==> src/rtl/fpu_arbiter.sv <==
// Round-robin arbiter that shares one pipelined FPU between NUM_REQ requesters.
// It registers the granted operation, tags it with the requester ID and returns results on a shared bus.
module fpu_arbiter #(
    parameter int NUM_REQ        = 4,
    parameter int PIPELINE_DEPTH = 3,
    parameter int ID_W           = $clog2(NUM_REQ)
) (
    input  logic                   clk,
    input  logic                   reset,
    input  logic [NUM_REQ-1:0]     req_valid_i,
    output logic [NUM_REQ-1:0]     req_ready_o,
    input  logic [NUM_REQ*16-1:0]  req_opA_i,
    input  logic [NUM_REQ*16-1:0]  req_opB_i,
    input  logic [NUM_REQ*2-1:0]   req_op_i,
    output logic [15:0]            fpu_opA_o,
    output logic [15:0]            fpu_opB_o,
    output logic [1:0]             fpu_op_o,
    output logic [1:0]             fpu_status_o,
    input  logic [15:0]            fpu_result_i,
    input  logic [1:0]             fpu_status_i,
    output logic                   rsp_valid_o,
    output logic [ID_W-1:0]        rsp_id_o,
    output logic [15:0]            rsp_result_o,
    input  logic                   drain_i,
    output logic                   idle_o,
    output logic                   err_o
);

    // state | meaning
    // RUN   | granting one operation per cycle
    // DRAIN | no grants, waiting for the issue stage and tag pipe to empty
    // IDLE  | no grants, nothing in flight
    typedef enum logic [1:0] {ST_RUN, ST_DRAIN, ST_IDLE} state_e;

    localparam int CNT_W = $clog2(PIPELINE_DEPTH + 2);
    localparam logic [CNT_W-1:0] CHK_START = CNT_W'(PIPELINE_DEPTH + 1);

    state_e                                 state_q, state_d;
    logic [ID_W-1:0]                        rr_ptr_q, rr_ptr_d;
    logic [15:0]                            opa_q, opa_d, opb_q, opb_d;
    logic [1:0]                             op_q, op_d, status_q, status_d;
    logic [ID_W-1:0]                        issue_id_q, issue_id_d;
    logic [PIPELINE_DEPTH-1:0]              tag_vld_q, tag_vld_d;
    logic [PIPELINE_DEPTH-1:0][ID_W-1:0]    tag_id_q, tag_id_d;
    logic [CNT_W-1:0]                       cnt_q, cnt_d;
    logic                                   err_q, err_d;

    logic                                   grant_en, grant_vld, inflight, chk_en;
    logic [ID_W-1:0]                        grant_id, cand_id;
    int                                     cand;

    always_comb begin
        grant_en    = (state_q == ST_RUN) && !drain_i;
        grant_vld   = 1'b0;
        grant_id    = '0;
        cand        = 0;
        cand_id     = '0;
        req_ready_o = '0;
        for (int i = 0; i < NUM_REQ; i++) begin
            cand = int'(rr_ptr_q) + i;
            if (cand >= NUM_REQ) cand = cand - NUM_REQ;
            cand_id = ID_W'(cand);
            if (grant_en && !grant_vld && req_valid_i[cand_id]) begin
                grant_vld = 1'b1;
                grant_id  = cand_id;
            end
        end
        if (grant_vld) req_ready_o[grant_id] = 1'b1;
    end

    always_comb begin
        rr_ptr_d   = rr_ptr_q;
        opa_d      = opa_q;
        opb_d      = opb_q;
        op_d       = op_q;
        issue_id_d = issue_id_q;
        status_d   = 2'b00;
        if (grant_vld) begin
            rr_ptr_d   = (int'(grant_id) == NUM_REQ - 1) ? '0 : grant_id + 1'b1;
            opa_d      = req_opA_i[int'(grant_id)*16 +: 16];
            opb_d      = req_opB_i[int'(grant_id)*16 +: 16];
            op_d       = req_op_i[int'(grant_id)*2 +: 2];
            issue_id_d = grant_id;
            status_d   = 2'b01;
        end
    end

    // The issue register is the stage ahead of the tag pipe, lining the tail up with the FPU output.
    always_comb begin
        tag_vld_d    = '0;
        tag_id_d     = '0;
        tag_vld_d[0] = (status_q == 2'b01);
        tag_id_d[0]  = issue_id_q;
        for (int i = 1; i < PIPELINE_DEPTH; i++) begin
            tag_vld_d[i] = tag_vld_q[i-1];
            tag_id_d[i]  = tag_id_q[i-1];
        end
    end

    always_comb begin
        inflight = (status_q != 2'b00) || (|tag_vld_q);
        state_d  = state_q;
        case (state_q)
            ST_RUN:   if (drain_i)   state_d = ST_DRAIN;
            ST_DRAIN: if (!inflight) state_d = ST_IDLE;
            ST_IDLE:  if (!drain_i)  state_d = ST_RUN;
            default:                 state_d = ST_RUN;
        endcase
    end

    always_comb begin
        chk_en = (cnt_q == CHK_START);
        cnt_d  = chk_en ? cnt_q : cnt_q + 1'b1;
        err_d  = err_q | (chk_en && (tag_vld_q[PIPELINE_DEPTH-1] != (fpu_status_i != 2'b00)));
    end

    always_ff @(posedge clk or negedge reset) begin
        if (!reset) begin
            state_q    <= ST_RUN;
            rr_ptr_q   <= '0;
            opa_q      <= '0;
            opb_q      <= '0;
            op_q       <= '0;
            status_q   <= 2'b00;
            issue_id_q <= '0;
            tag_vld_q  <= '0;
            tag_id_q   <= '0;
            cnt_q      <= '0;
            err_q      <= 1'b0;
        end else begin
            state_q    <= state_d;
            rr_ptr_q   <= rr_ptr_d;
            opa_q      <= opa_d;
            opb_q      <= opb_d;
            op_q       <= op_d;
            status_q   <= status_d;
            issue_id_q <= issue_id_d;
            tag_vld_q  <= tag_vld_d;
            tag_id_q   <= tag_id_d;
            cnt_q      <= cnt_d;
            err_q      <= err_d;
        end
    end

    assign fpu_opA_o    = opa_q;
    assign fpu_opB_o    = opb_q;
    assign fpu_op_o     = op_q;
    assign fpu_status_o = status_q;
    assign rsp_valid_o  = tag_vld_q[PIPELINE_DEPTH-1];
    assign rsp_id_o     = tag_id_q[PIPELINE_DEPTH-1];
    assign rsp_result_o = fpu_result_i;
    assign idle_o       = (state_q == ST_IDLE) && !inflight;
    assign err_o        = err_q;

endmodule
==> config.mk <==
export PLATFORM = ihp-sg13g2
export DESIGN_NAME = fpu_arbiter
export DESIGN_NICKNAME = d
export VERILOG_FILES = /design/src/rtl/fpu_arbiter.sv
export SDC_FILE = /design/constraint.sdc
export NUM_CORES = 1
export LEC_CHECK = 0
export CORE_ASPECT_RATIO = 1.75
export CORE_UTILIZATION = 30
export CTS_CLUSTER_DIAMETER = 80
export DETAILED_ROUTE_END_ITERATION = 7
export DONT_BUFFER_PORTS = 1
export GPL_TIMING_DRIVEN = 1
export PLACE_DENSITY_LB_ADDON = 0.15
export REMOVE_ABC_BUFFERS = 1
export SYNTH_ARGS = -nofsm -noshare
export SYNTH_HDL_FRONTEND = slang
export SYNTH_SLANG_ARGS = --single-unit
==> constraint.sdc <==
create_clock -name clk -period 1.35 [get_ports clk]
set_input_delay 0.2025 -clock clk [delete_from_list [all_inputs] [get_ports clk]]
set_output_delay 0.2025 -clock clk [all_outputs]
set_load 0.01 [all_outputs]
== Word-level counts from Yosys, hierarchy flattened ==
Index checks and enable logic that the tools add are counted.
Storage, ports and cells
  register bits: 55
  latch bits: 0
  memory bits (writable): 0
  bits in read-only memories: 0
  output and inout port bits: 61
  word-level logic and storage cells: 96
  memories kept: 0
Cells by class
  add/sub/neg operators: 9
  $mul: 0
  div/mod/pow operators: 0
  $lt $le $gt $ge: 10
  eq/ne operators: 9
  shift operators: 3
  muxes and demuxes: 29
  bitwise operators: 1
  reduce and logical (&&, ||, !) cells: 22
Operator list (number)
  $shiftx 64x7->16: 2
  $mux 2: 12
  $lt 2x3->1 const B: 5
  $logic_and 1x1->1: 11
  $mux 1: 10
  $ge 3x3->1 const B: 3
  $bmux 1 s2: 4
  $shiftx 8x4->2: 1
  $sub 2x1->2 const B: 4
  $add 2x2->3 const B: 2
  $eq 2x1->1 const B: 3
  $ne 2x2->1 const B: 3
  $pmux 2 s3: 1
  $logic_not 1->1: 5
  $mux 4: 1
  $reduce_bool 2->1: 2
  $add 2x1->3 const B: 1
  $add 3x1->3 const B: 1
  $eq 3x3->1 const B: 1
  $ge 2x3->1 const B: 1
  $reduce_and 3->1: 1
  $reduce_or 3->1: 1
  $add 2x1->2 const B: 1
  $demux 1 s2: 1
  other kinds (6): 6

== Logic depth before layout (Yosys ltp) ==
Gate-level depths: netlist (run 1).
  word-level depth: 23
  mapped depth: 8

== Least setup slack after synthesis (run 1) ==
Ideal clock, no wire load.
  path type: reg-to-reg
  from: register rr_ptr_q[1]
  to: register opa_q[10] (netlist: fpu_opA_o[10])
  arrival: 1032 ps
  required time: 1221 ps
  slack: 189 ps
  stages on the path, launching flop included: 9
  path buffers: 2
  clock period less this slack: 1161 ps
  cells stage by stage: dfrbpq_1 -> buf_8 -> mux2_1 -> o21ai_1 -> nor2_2 -> nor2b_2 -> buf_8 -> a221oi_1 -> a22oi_1
Between the ends
  cells in the longest elaborated chain, start to end: 19
  elaborated cells between the ends (all ways): 42
  classes of those cells: add/sub: 7; order compare: 4; shift: 1; mux: 20; reduce/logical: 10
Ends and longest elaborated chain
  from (decl): RTL line 39  | logic [ID_W-1:0] rr_ptr_q, rr_ptr_d;
  from (signal assigned): RTL line 132  | rr_ptr_q <= rr_ptr_d;
  $ge 2x3->1 / $sub 2x1->2 (equally long branches): RTL line 61  | if (cand >= NUM_REQ) cand = cand - NUM_REQ;
  $mux 2: RTL line 61
  $bmux 1 s2: RTL line 63  | if (grant_en && !grant_vld && req_valid_i[cand_id]) begin
  $mux 1 (not written as such): RTL line 63
  $logic_and 1x1->1: RTL line 63
  $mux 1: RTL line 63
  $logic_not 1->1: RTL line 63
  $logic_and 1x1->1 (2 in series): RTL line 63
  $mux 1: RTL line 63
  $logic_not 1->1: RTL line 63
  $logic_and 1x1->1 (2 in series): RTL line 63
  $mux 1: RTL line 63
  $logic_not 1->1: RTL line 63
  $logic_and 1x1->1 (2 in series): RTL line 63
  $mux 2: RTL line 63
  $shiftx 64x7->16: RTL line 80  | opa_d = req_opA_i[int'(grant_id)*16 +: 16];
  to (signal assigned): RTL line 133  | opa_q <= opa_d;
  to (decl): RTL line 40  | logic [15:0] opa_q, opa_d, opb_q, opb_d;
Several ways; a longest one is shown, not always the timed one. The select of a mux whose other input is x is not followed.
A chain may end at the register's enable or synchronous reset.

== Worst setup path in the final report (run 1) ==
  from: register rr_ptr_q[0]
  to: output req_ready_o[2]
Between the ends
  cells in the longest elaborated chain, start to end: 23
  elaborated cells between the ends (all ways): 47
  classes of those cells: add/sub: 7; order compare: 6; mux: 23; reduce/logical: 11
Ends and longest elaborated chain
  $ge 2x3->1 / $sub 2x1->2 (equally long branches): RTL line 61
  $mux 2: RTL line 61
  $bmux 1 s2: RTL line 63
  $mux 1 (not written as such): RTL line 63
  $logic_and 1x1->1: RTL line 63
  $mux 1: RTL line 63
  $logic_not 1->1: RTL line 63
  $logic_and 1x1->1 (2 in series): RTL line 63
  (+5 left out)
  $logic_not 1->1: RTL line 63
  $logic_and 1x1->1 (2 in series): RTL line 63
  $mux 2: RTL line 63
  $lt 2x3->1 (not written as such) / $ge 2x1->1 (equally long branches): RTL line 68  | if (grant_vld) req_ready_o[grant_id] = 1'b1;
  $logic_and 1x1->1 (not written as such): RTL line 68
  $mux 1 (not written as such): RTL line 68
  $demux 1 s2: RTL line 68
  $mux 4 (*): RTL line 68
  to (decl): RTL line 11  | output logic [NUM_REQ-1:0] req_ready_o,
Every way passes the cells marked *; elsewhere a longest branch is shown, timed or not. The select of a mux whose other input is x is not followed.

==> results.cfg, run 1 <==
[status]
status = finished clean

[power_and_ir_drop]
power.density_mw_per_mm2 = 999.8
peakVddDrop_mv = 7.292
p_leak_nw = 778.5
finalPower_w = 0.006266

[timing]
rsz0062_at_grt = true
hold_ws_ns = 0.1212
drv_fanout = 0
max_slew.worst_pin.slew_ns = 0.2190
min_period_ns = 1.345
hold_violations = 0
post-route-period-util_pct = 99.62
setup_viol = 0
fin_skew_ns = 0.002750
finalMaxSlewViolations = 0
relSlewSlack_pct = 91.26
setup_slack_ns = 0.005136
max_clock_freq_mhz = 743.6

[clock_network]
h-tree-depth = 3
cts_made_buffers = 9
cts_sinks = 54
cts_tree = done
cts.clk_slew.worst_paths_ns = 0.03
cts_buffer_depth = 2
ctsHoldBuffers = 0
clock_latency_ns = 0.18
ctsRootBufferMaster = buf_8

[yosys]
synth_area_mm2 = 0.005505
avgSynthCellArea_um2 = 16.94
ys_seq_area_share_pct = 48.07
ys_warn_count = 1
ys_types = 27
postSynthCellCount = 325
ys_seq_elements = 54
ys.flop_type = dfrbpq_1

[die]
rows = 47
start_util_pct = 30.45
die_w_um = 137.4
dieHeight_um = 214.2
ioPinCount = 222
core_mm2 = 0.01808
dieArea_mm2 = 0.02943
taps = 0

[critical_path]
slowest_delay_ns = 0.21
crit_buf_inv = 4
path_max_fanout = 7
crit_family = buffers and inverters
critPathArrivalTime_ns = 1.14
critPathLaunchType = register
path_cells = nor2b_2, a221oi_1, buf_2, nor3_2, nor2b_2, buf_8, buf_16, buf_8
required_ns = 1.15
crit_type = reg2out
r2r_setup_slack_ns = 0.005
end_kind = output pin
crit_path_top_delay_cell = dfrbpq_2

[route]
drt_wl_total_um = 14560
vias = 2434
routedLengthmetal2_um = 7538
wl_metal3_um = 6838
topRoutingLayerUsed = Metal4
ant_nets = 0
metal4_length_um = 181
viasPerCell = 6.687
drt_first_pass_iters = 4
drt_iter0_markers = 88
wire_per_inst_um = 39.99
drc = 0

[place]
hpwl_um = 11660
dp_slack_ns = -0.08892
gp_congestion = 0.5993
io_buffers = 0

[layout]
diodes = 0
multi_input_area_mm2 = 0.002351
area_delta_synth_final_pct = 13.84
ff_latch_area_mm2 = 0.002649
nFillCells = 1158
final_cell_mix = 52 x nand2_1, 52 x dfrbpq_1, 36 x a22oi_1
layout-drive-gt1-share_pct = 16.48
num-nets-final = 525

[run]
drv_cap = 0

[global_route]
grt_pass1_vias = 2497
grt.total_usage_pct = 6.678
antenna_found_initial = 0
grt-ovfl-total = 0
grt_start_max_net_pins = 55
grt_pass1_wl_um = 20620

[worst_hold_path]
min_path_type = in2async
## per-stage QoR
step	cells	cell area, µm²	TNS [ns]	utilization [%]
after global routing	364	6267	-0.7564	34.66
after detailed placement	331	5665	-0.5470	31.33
final	364	6267	0	34.66
after CTS	353	6035	-0.01163	33.38
after global placement	331	5665	-0.3967	31.33
after floorplan	286	5122	-38.29	-
## routing by layer
layer   up-vias  GRT usage, %
Metal5        -             0
Metal4        0             0
Metal3       47         11.08
Metal2     1135         16.30
Metal1     1252             -
## synthesized netlist by cell type (all sizes together), types with 2 or more instances
cell,instances,area share (%)
buf,39,7.0
nor4,2,0.40
xor2,3,0.79
and2,3,0.49
a21oi,4,0.66
a21o,22,5.1
nor3,4,0.92
a221oi,21,5.5
nand2,52,6.9
nor2,10,1.5
dfrbpq,54,48
o21ai,7,1.2
a22oi,36,7.1
inv,28,2.8
mux2,29,9.6
nand2b,3,0.49
nor2b,4,0.86
## final cells by class
class	count	area share [%]
clock inverters	2	0.1737
clock buffers	9	3.387
repair buffers	67	14.10
tie cells	1	0.1158
flip-flops and latches	54	42.27
multi-input cells	203	37.52
inverters	28	2.432
## kinds of logic after synthesis
logic type,share of synthesized area [%]
AO/OA/AOI/OAI,19.53
AND/OR/NAND/NOR,11.93
buffers and inverters,9.726
flip-flops,48.07
multiplexers,9.561
XOR/XNOR,1.055
other,0.1319
## sequential cells by signal, indices dropped and copies added (netlist names)
signal / cells
cnt_q: 3
err_o: 1
fpu_opA_o: 16
fpu_opB_o: 16
fpu_op_o: 2
fpu_status_o: 1
issue_id_q: 2
rr_ptr_q: 2
rsp_id_o: 2
state_q: 2
tag_id_d: 4
tag_vld_q: 3
## worst paths after layout
kind                          startpoint              to  cells after the start
min reg2reg                  tag_id_d[4]     rsp_id_o[0]                      0
max                          rr_ptr_q[0]  req_ready_o[2]                      8
min in group clk           req_opA_i[29]   fpu_opA_o[13]                      2
max reg2reg                  rr_ptr_q[0]    fpu_opB_o[3]                     10
min                                reset    fpu_opA_o[2]                      0
max in group asynchronous          reset   fpu_opA_o[10]                      0
## where the power goes
group	switching, W	total, W	internal (W)
sequential	0.000420	0.00354	0.00312
combinational	0.000798	0.00183	0.00103
clock	0.000399	0.000895	0.000495
total	0.00162	0.00627	0.00465
## repair_timing
item	4_1_cts	5_1_grt
endpoints found under the setup margin	13	26
pin swaps	6	29
setup buffers	11	14
hold endpoints to repair	0	0
gates resized for setup	9	18
Note: power is estimated with default switching activity, not from simulation.
==> inputs of run 2 (changes only) <==
--- a/config.mk
+++ b/config.mk
@@ -6,7 +6,7 @@
 export NUM_CORES = 1
 export LEC_CHECK = 0
 export CORE_ASPECT_RATIO = 1.75
-export CORE_UTILIZATION = 30
+export CORE_UTILIZATION = 40
 export CTS_CLUSTER_DIAMETER = 80
 export DETAILED_ROUTE_END_ITERATION = 7
 export DONT_BUFFER_PORTS = 1
==> run 2 against run 1 <==
  * The run now ends with setup timing unresolved
  * Wire length is 4.2% lower
  * Combinational power is 4% lower
  * Final cell count is 2.2% lower
  * Non-clock buffer count is 8 lower
  * Global-route usage is 1.2 points higher
  * Maximum frequency is 8.0% lower
  * Sequential share of layout area is 0.68 points higher
  * Final area is 1.6% lower
  * Critical endpoint is now fpu_opB_o[13]
  * Largest cell class unchanged
  * Largest power group unchanged
==> results.cfg, run 2 (same netlist as run 1, synthesis figures left out) <==
[route]
ant_nets = 0
drt_iter0_markers = 74
drt_first_pass_iters = 4
vias = 2435
drt_wl_total_um = 13950
metal4_length_um = 188
drc = 0
topRoutingLayerUsed = Metal4
wire_per_inst_um = 39.19
routedLengthmetal2_um = 7207
viasPerCell = 6.840
wl_metal3_um = 6555

[layout]
num-nets-final = 517
layout-drive-gt1-share_pct = 14.61
instances_no_fill = 356
diodes = 0
final_cell_mix = 52 x nand2_1, 52 x dfrbpq_1, 36 x a22oi_1
stdcell_area_mm2 = 0.006167
area_delta_synth_final_pct = 12.03

[critical_path]
crit_type = reg2reg
required_ns = 1.41
crit_path_top_delay_cell = dfrbpq_2
path_cells = buf_1, mux2_1, o21ai_1, nor2_2, buf_2, buf_16, buf_16, mux2_1, a22oi_1, nand2_1
critPathArrivalTime_ns = 1.52
crit_buf_inv = 4
critPathLaunchType = register
crit_family = buffers and inverters
path_max_fanout = 8
slowest_delay_ns = 0.21
end_kind = register

[global_route]
grt_pass1_vias = 2551
antenna_found_initial = 0
grt.total_usage_pct = 7.845
grt_pass1_wl_um = 19790
grt-ovfl-total = 0
grt_start_max_net_pins = 55

[die]
rows = 40
core_mm2 = 0.01335
dieHeight_um = 190.2
dieArea_mm2 = 0.02352
die_w_um = 123.7
start_util_pct = 41.22
ioPinCount = 222
taps = 0

[clock_network]
ctsRootBufferMaster = buf_8
clock_latency_ns = 0.18
cts.clk_slew.worst_paths_ns = 0.03
h-tree-depth = 3
cts_made_buffers = 9
cts_tree = done
ctsHoldBuffers = 0
cts_buffer_depth = 2
cts_sinks = 54

[place]
gp_congestion = 0.6236
dp.cells = 331
hpwl_um = 11270
place_area_mm2 = 0.005587
io_buffers = 0

[power_and_ir_drop]
finalPower_w = 0.006173
p_leak_nw = 486.0
peakVddDrop_mv = 6.439
power.density_mw_per_mm2 = 1001

[timing]
min_period_ns = 1.462
relSlewSlack_pct = 92.31
drv_fanout = 0
max_clock_freq_mhz = 684.2
setup_slack_ns = -0.1116
rsz0062_at_grt = true
max_slew.worst_pin.slew_ns = 0.1928
setup_viol = 23
hold_violations = 0
fin_skew_ns = 0.001953
finalMaxSlewViolations = 0
hold_ws_ns = 0.1236
post-route-period-util_pct = 108.3

[status]
status = finished with violations
failed_checks = setup timing

[worst_hold_path]
min_path_type = in2async

[run]
drv_cap = 0
[run 2: cell type report]
class	instances	area, µm²
Tie cell	1	7.258
Fill cell	802	7187
Clock buffer	9	212.3
Sequential cell	54	2649
Timing Repair Buffer	59	798.3
Clock inverter	2	10.89
Inverter	28	152.4
Multi-Input combinational cell	203	2337
[run 2: repair_timing]
| action | 4_1_cts | 5_1_grt |
|---|---|---|
| resized for setup | 21 | 16 |
| setup buffers | 10 | 8 |
| setup endpoints to repair | 4 | 34 |
| pin swaps | 21 | 19 |
[run 2: worst paths after layout]
path,cells past startpoint,end,start,slack [ns]
worst max-delay path,10,fpu_opB_o[13],rr_ptr_q[1],-0.11
worst min-delay path,0,fpu_opA_o[1],reset,0.12
worst max register to register,10,fpu_opB_o[13],rr_ptr_q[1],-0.11
worst min register to register,0,tag_id_d[4],tag_id_d[2],0.19
max in group asynchronous,0,fpu_opA_o[8],reset,1.17
min in group clk,2,fpu_opA_o[7],req_opA_i[23],0.13
[run 2: metrics by stage]
step           worst slack, ns  setup TNS, ns  util [%]
2_1_floorplan           -1.096         -38.29         -
3_5_place_dp       -0.00006262    -0.00006262     41.83
5_1_grt                -0.1903         -3.614     46.18
6_report               -0.1116         -1.137     46.18
3_3_place_gp           0.03174              0     41.83
4_1_cts               -0.03892        -0.1407     45.15
[run 2: report_power, final]
part / switching (W) / internal [W] / total (W)
combinational: 0.000776 / 0.000972 / 0.00175
sequential: 0.000427 / 0.00313 / 0.00355
clock: 0.000377 / 0.000495 / 0.000872
total: 0.00158 / 0.00459 / 0.00617
[run 2: per-layer routing]
layer	track usage [%]	vias up
Metal4	0.1001	0
Metal1	-	1235
Metal3	12.98	32
Metal5	0	-
Metal2	19.06	1168
[run 2: worst reg2reg max path: cells and delay by family, from the launching register on]
family	cells	stage delay, ns
compound gates	2	0.26
simple gates	2	0.17
buf+inv	4	0.43
flops	1	0.21
mux	2	0.29
==> inputs of run 3 (changes only) <==
--- a/config.mk
+++ b/config.mk
@@ -11,7 +11,6 @@
 export DETAILED_ROUTE_END_ITERATION = 7
 export DONT_BUFFER_PORTS = 1
 export GPL_TIMING_DRIVEN = 1
-export PLACE_DENSITY_LB_ADDON = 0.15
 export REMOVE_ABC_BUFFERS = 1
 export SYNTH_ARGS = -nofsm -noshare
 export SYNTH_HDL_FRONTEND = slang
==> run 3 against run 2 <==
  * The flow still finishes with violations (setup timing)
  * Count of clock-buffer cells in the layout is the same
  * Die area is the same
  * Combinational power grew 11%
  * Final cell count grew 3.7%
  * Utilization grew 1.4 points
  * Non-clock buffer count grew 13
  * Clock skew grew 0.0014 ns
  * Setup slack gained 0.10 ns
  * Critical path type is now reg2out
  * Critical endpoint is now req_ready_o[0]
  * Largest cell class unchanged
==> results.cfg, run 3 (same netlist as run 1, synthesis figures left out) <==
[status]
status = finished with violations
failed_checks = setup timing

[route]
drt_wl_total_um = 14210
drc = 0
routedLengthmetal2_um = 7615
drt_first_pass_iters = 4
drt_iter0_markers = 187
vias = 2539
viasPerCell = 6.881
ant_nets = 0
wl_metal3_um = 6220
wire_per_inst_um = 38.51
metal4_length_um = 376

[timing]
hold_ws_ns = 0.1240
min_period_ns = 1.362
fin_skew_ns = 0.003333
max_clock_freq_mhz = 734.2
post-route-period-util_pct = 100.9
relSlewSlack_pct = 91.14
max_slew.worst_pin.slew_ns = 0.2222
finalMaxSlewViolations = 0
hold_violations = 0
final.setup.tns_ns = -0.04025
drv_fanout = 0
setup_viol = 7
setup_slack_ns = -0.01205
rsz0062_at_grt = true

[global_route]
grt_pass1_wl_um = 19400
grt_pass1_vias = 2473
grt-ovfl-total = 0
grt.total_usage_pct = 7.802
grt_start_max_net_pins = 55
antenna_found_initial = 0

[place]
gp_congestion = 0.6005
dp.cells = 334
hpwl_um = 11020
dp_slack_ns = -0.1124
io_buffers = 0

[critical_path]
critPathArrivalTime_ns = 1.16
slowest_delay_ns = 0.20
r2r_setup_slack_ns = -0.01
end_kind = output pin
crit_family = buffers and inverters
crit_path_top_delay_cell = dfrbpq_2
critPathLaunchType = register
path_cells = mux2_1, o21ai_1, nor2_2, buf_8, buf_8, buf_16, nor3_2, buf_2
cp_common_cell = buf_8
crit_buf_inv = 4
required_ns = 1.15
crit_type = reg2out
path_max_fanout = 8

[power_and_ir_drop]
power.density_mw_per_mm2 = 1004
p_leak_nw = 479.3
peakVddDrop_mv = 8.009

[clock_network]
ctsHoldBuffers = 0
cts_tree = done
cts_buffer_depth = 2
cts_made_buffers = 9
ctsRootBufferMaster = buf_8
clock_latency_ns = 0.18
cts.clk_slew.worst_paths_ns = 0.03
cts_sinks = 54
h-tree-depth = 3

[run]
drv_cap = 0

[layout]
final_common_cell = dfrbpq_1
area_delta_synth_final_pct = 15.33
layout-drive-gt1-share_pct = 16.80
num-nets-final = 530
final_cell_mix = 52 x dfrbpq_1, 49 x nand2_1, 36 x a22oi_1
nFillCells = 785
instances_no_fill = 369
diodes = 0

[die]
die_w_um = 123.7
dieArea_mm2 = 0.02352
core_mm2 = 0.01335
ioPinCount = 222
taps = 0
dieHeight_um = 190.2
rows = 40
start_util_pct = 41.22

[worst_hold_path]
min_path_type = in2async
## run 3: worst paths after layout
| kind | from | endpoint | cells after the start |
|---|---|---|---|
| min reg2reg | tag_id_d[4] | rsp_id_o[0] | 0 |
| min | reset | fpu_opB_o[7] | 0 |
| max in group asynchronous | reset | fpu_opA_o[10] | 0 |
| min in group clk | req_opA_i[25] | fpu_opA_o[9] | 2 |
| max reg2reg | rr_ptr_q[1] | fpu_opA_o[14] | 11 |
| max | rr_ptr_q[1] | req_ready_o[0] | 8 |
## run 3: repair_timing
action,4_1_cts,5_1_grt
endpoints found under the setup margin,34,30
setup buffers,10,15
pin swaps,6,21
resized for setup,11,32
## run 3: final cells by class
type	instances	area (µm²)	area share [%]
clock buffer	9	212.3	3.344
clock inverter	2	10.89	0.1715
inverter	28	152.4	2.401
multi-input combinational	203	2342	36.90
sequential	54	2649	41.73
tie	1	7.258	0.1143
timing repair buffer	72	974.3	15.35
## run 3: per-layer routing
layer | share of wire, % | vias up | track usage, %
Metal3 | 44 | 66 | 11.78
Metal1 | - | 1266 | -
Metal4 | 2.6 | 0 | 0
Metal5 | 0 | - | 0
Metal2 | 54 | 1207 | 20.56
## run 3: per-stage QoR
stage | total power (W) | cell area (µm²) | util (%)
5_1_grt | 0.006674 | 6349 | 47.54
3_3_place_gp | 0.005068 | 5594 | 41.89
3_5_place_dp | 0.005119 | 5601 | 41.94
4_1_cts | 0.006138 | 6000 | 44.93
2_1_floorplan | 0.004521 | 5122 | -
6_report | 0.006372 | 6349 | 47.54
## run 3: power by group
group	internal [W]	total, W	switching, W
registers	0.00312	0.00354	0.000414
logic	0.00112	0.00194	0.000821
clock network	0.000495	0.000894	0.000398
## run 3: worst register-to-register path, stage by stage (launching register included)
cell      delay, ns
dfrbpq_2       0.20
mux2_1         0.16
o21ai_1        0.15
nor2_2         0.09
buf_8          0.09
buf_4          0.08
buf_16         0.07
buf_16         0.07
buf_16         0.08
mux2_1         0.12
a22oi_1        0.09
nand2_1        0.05
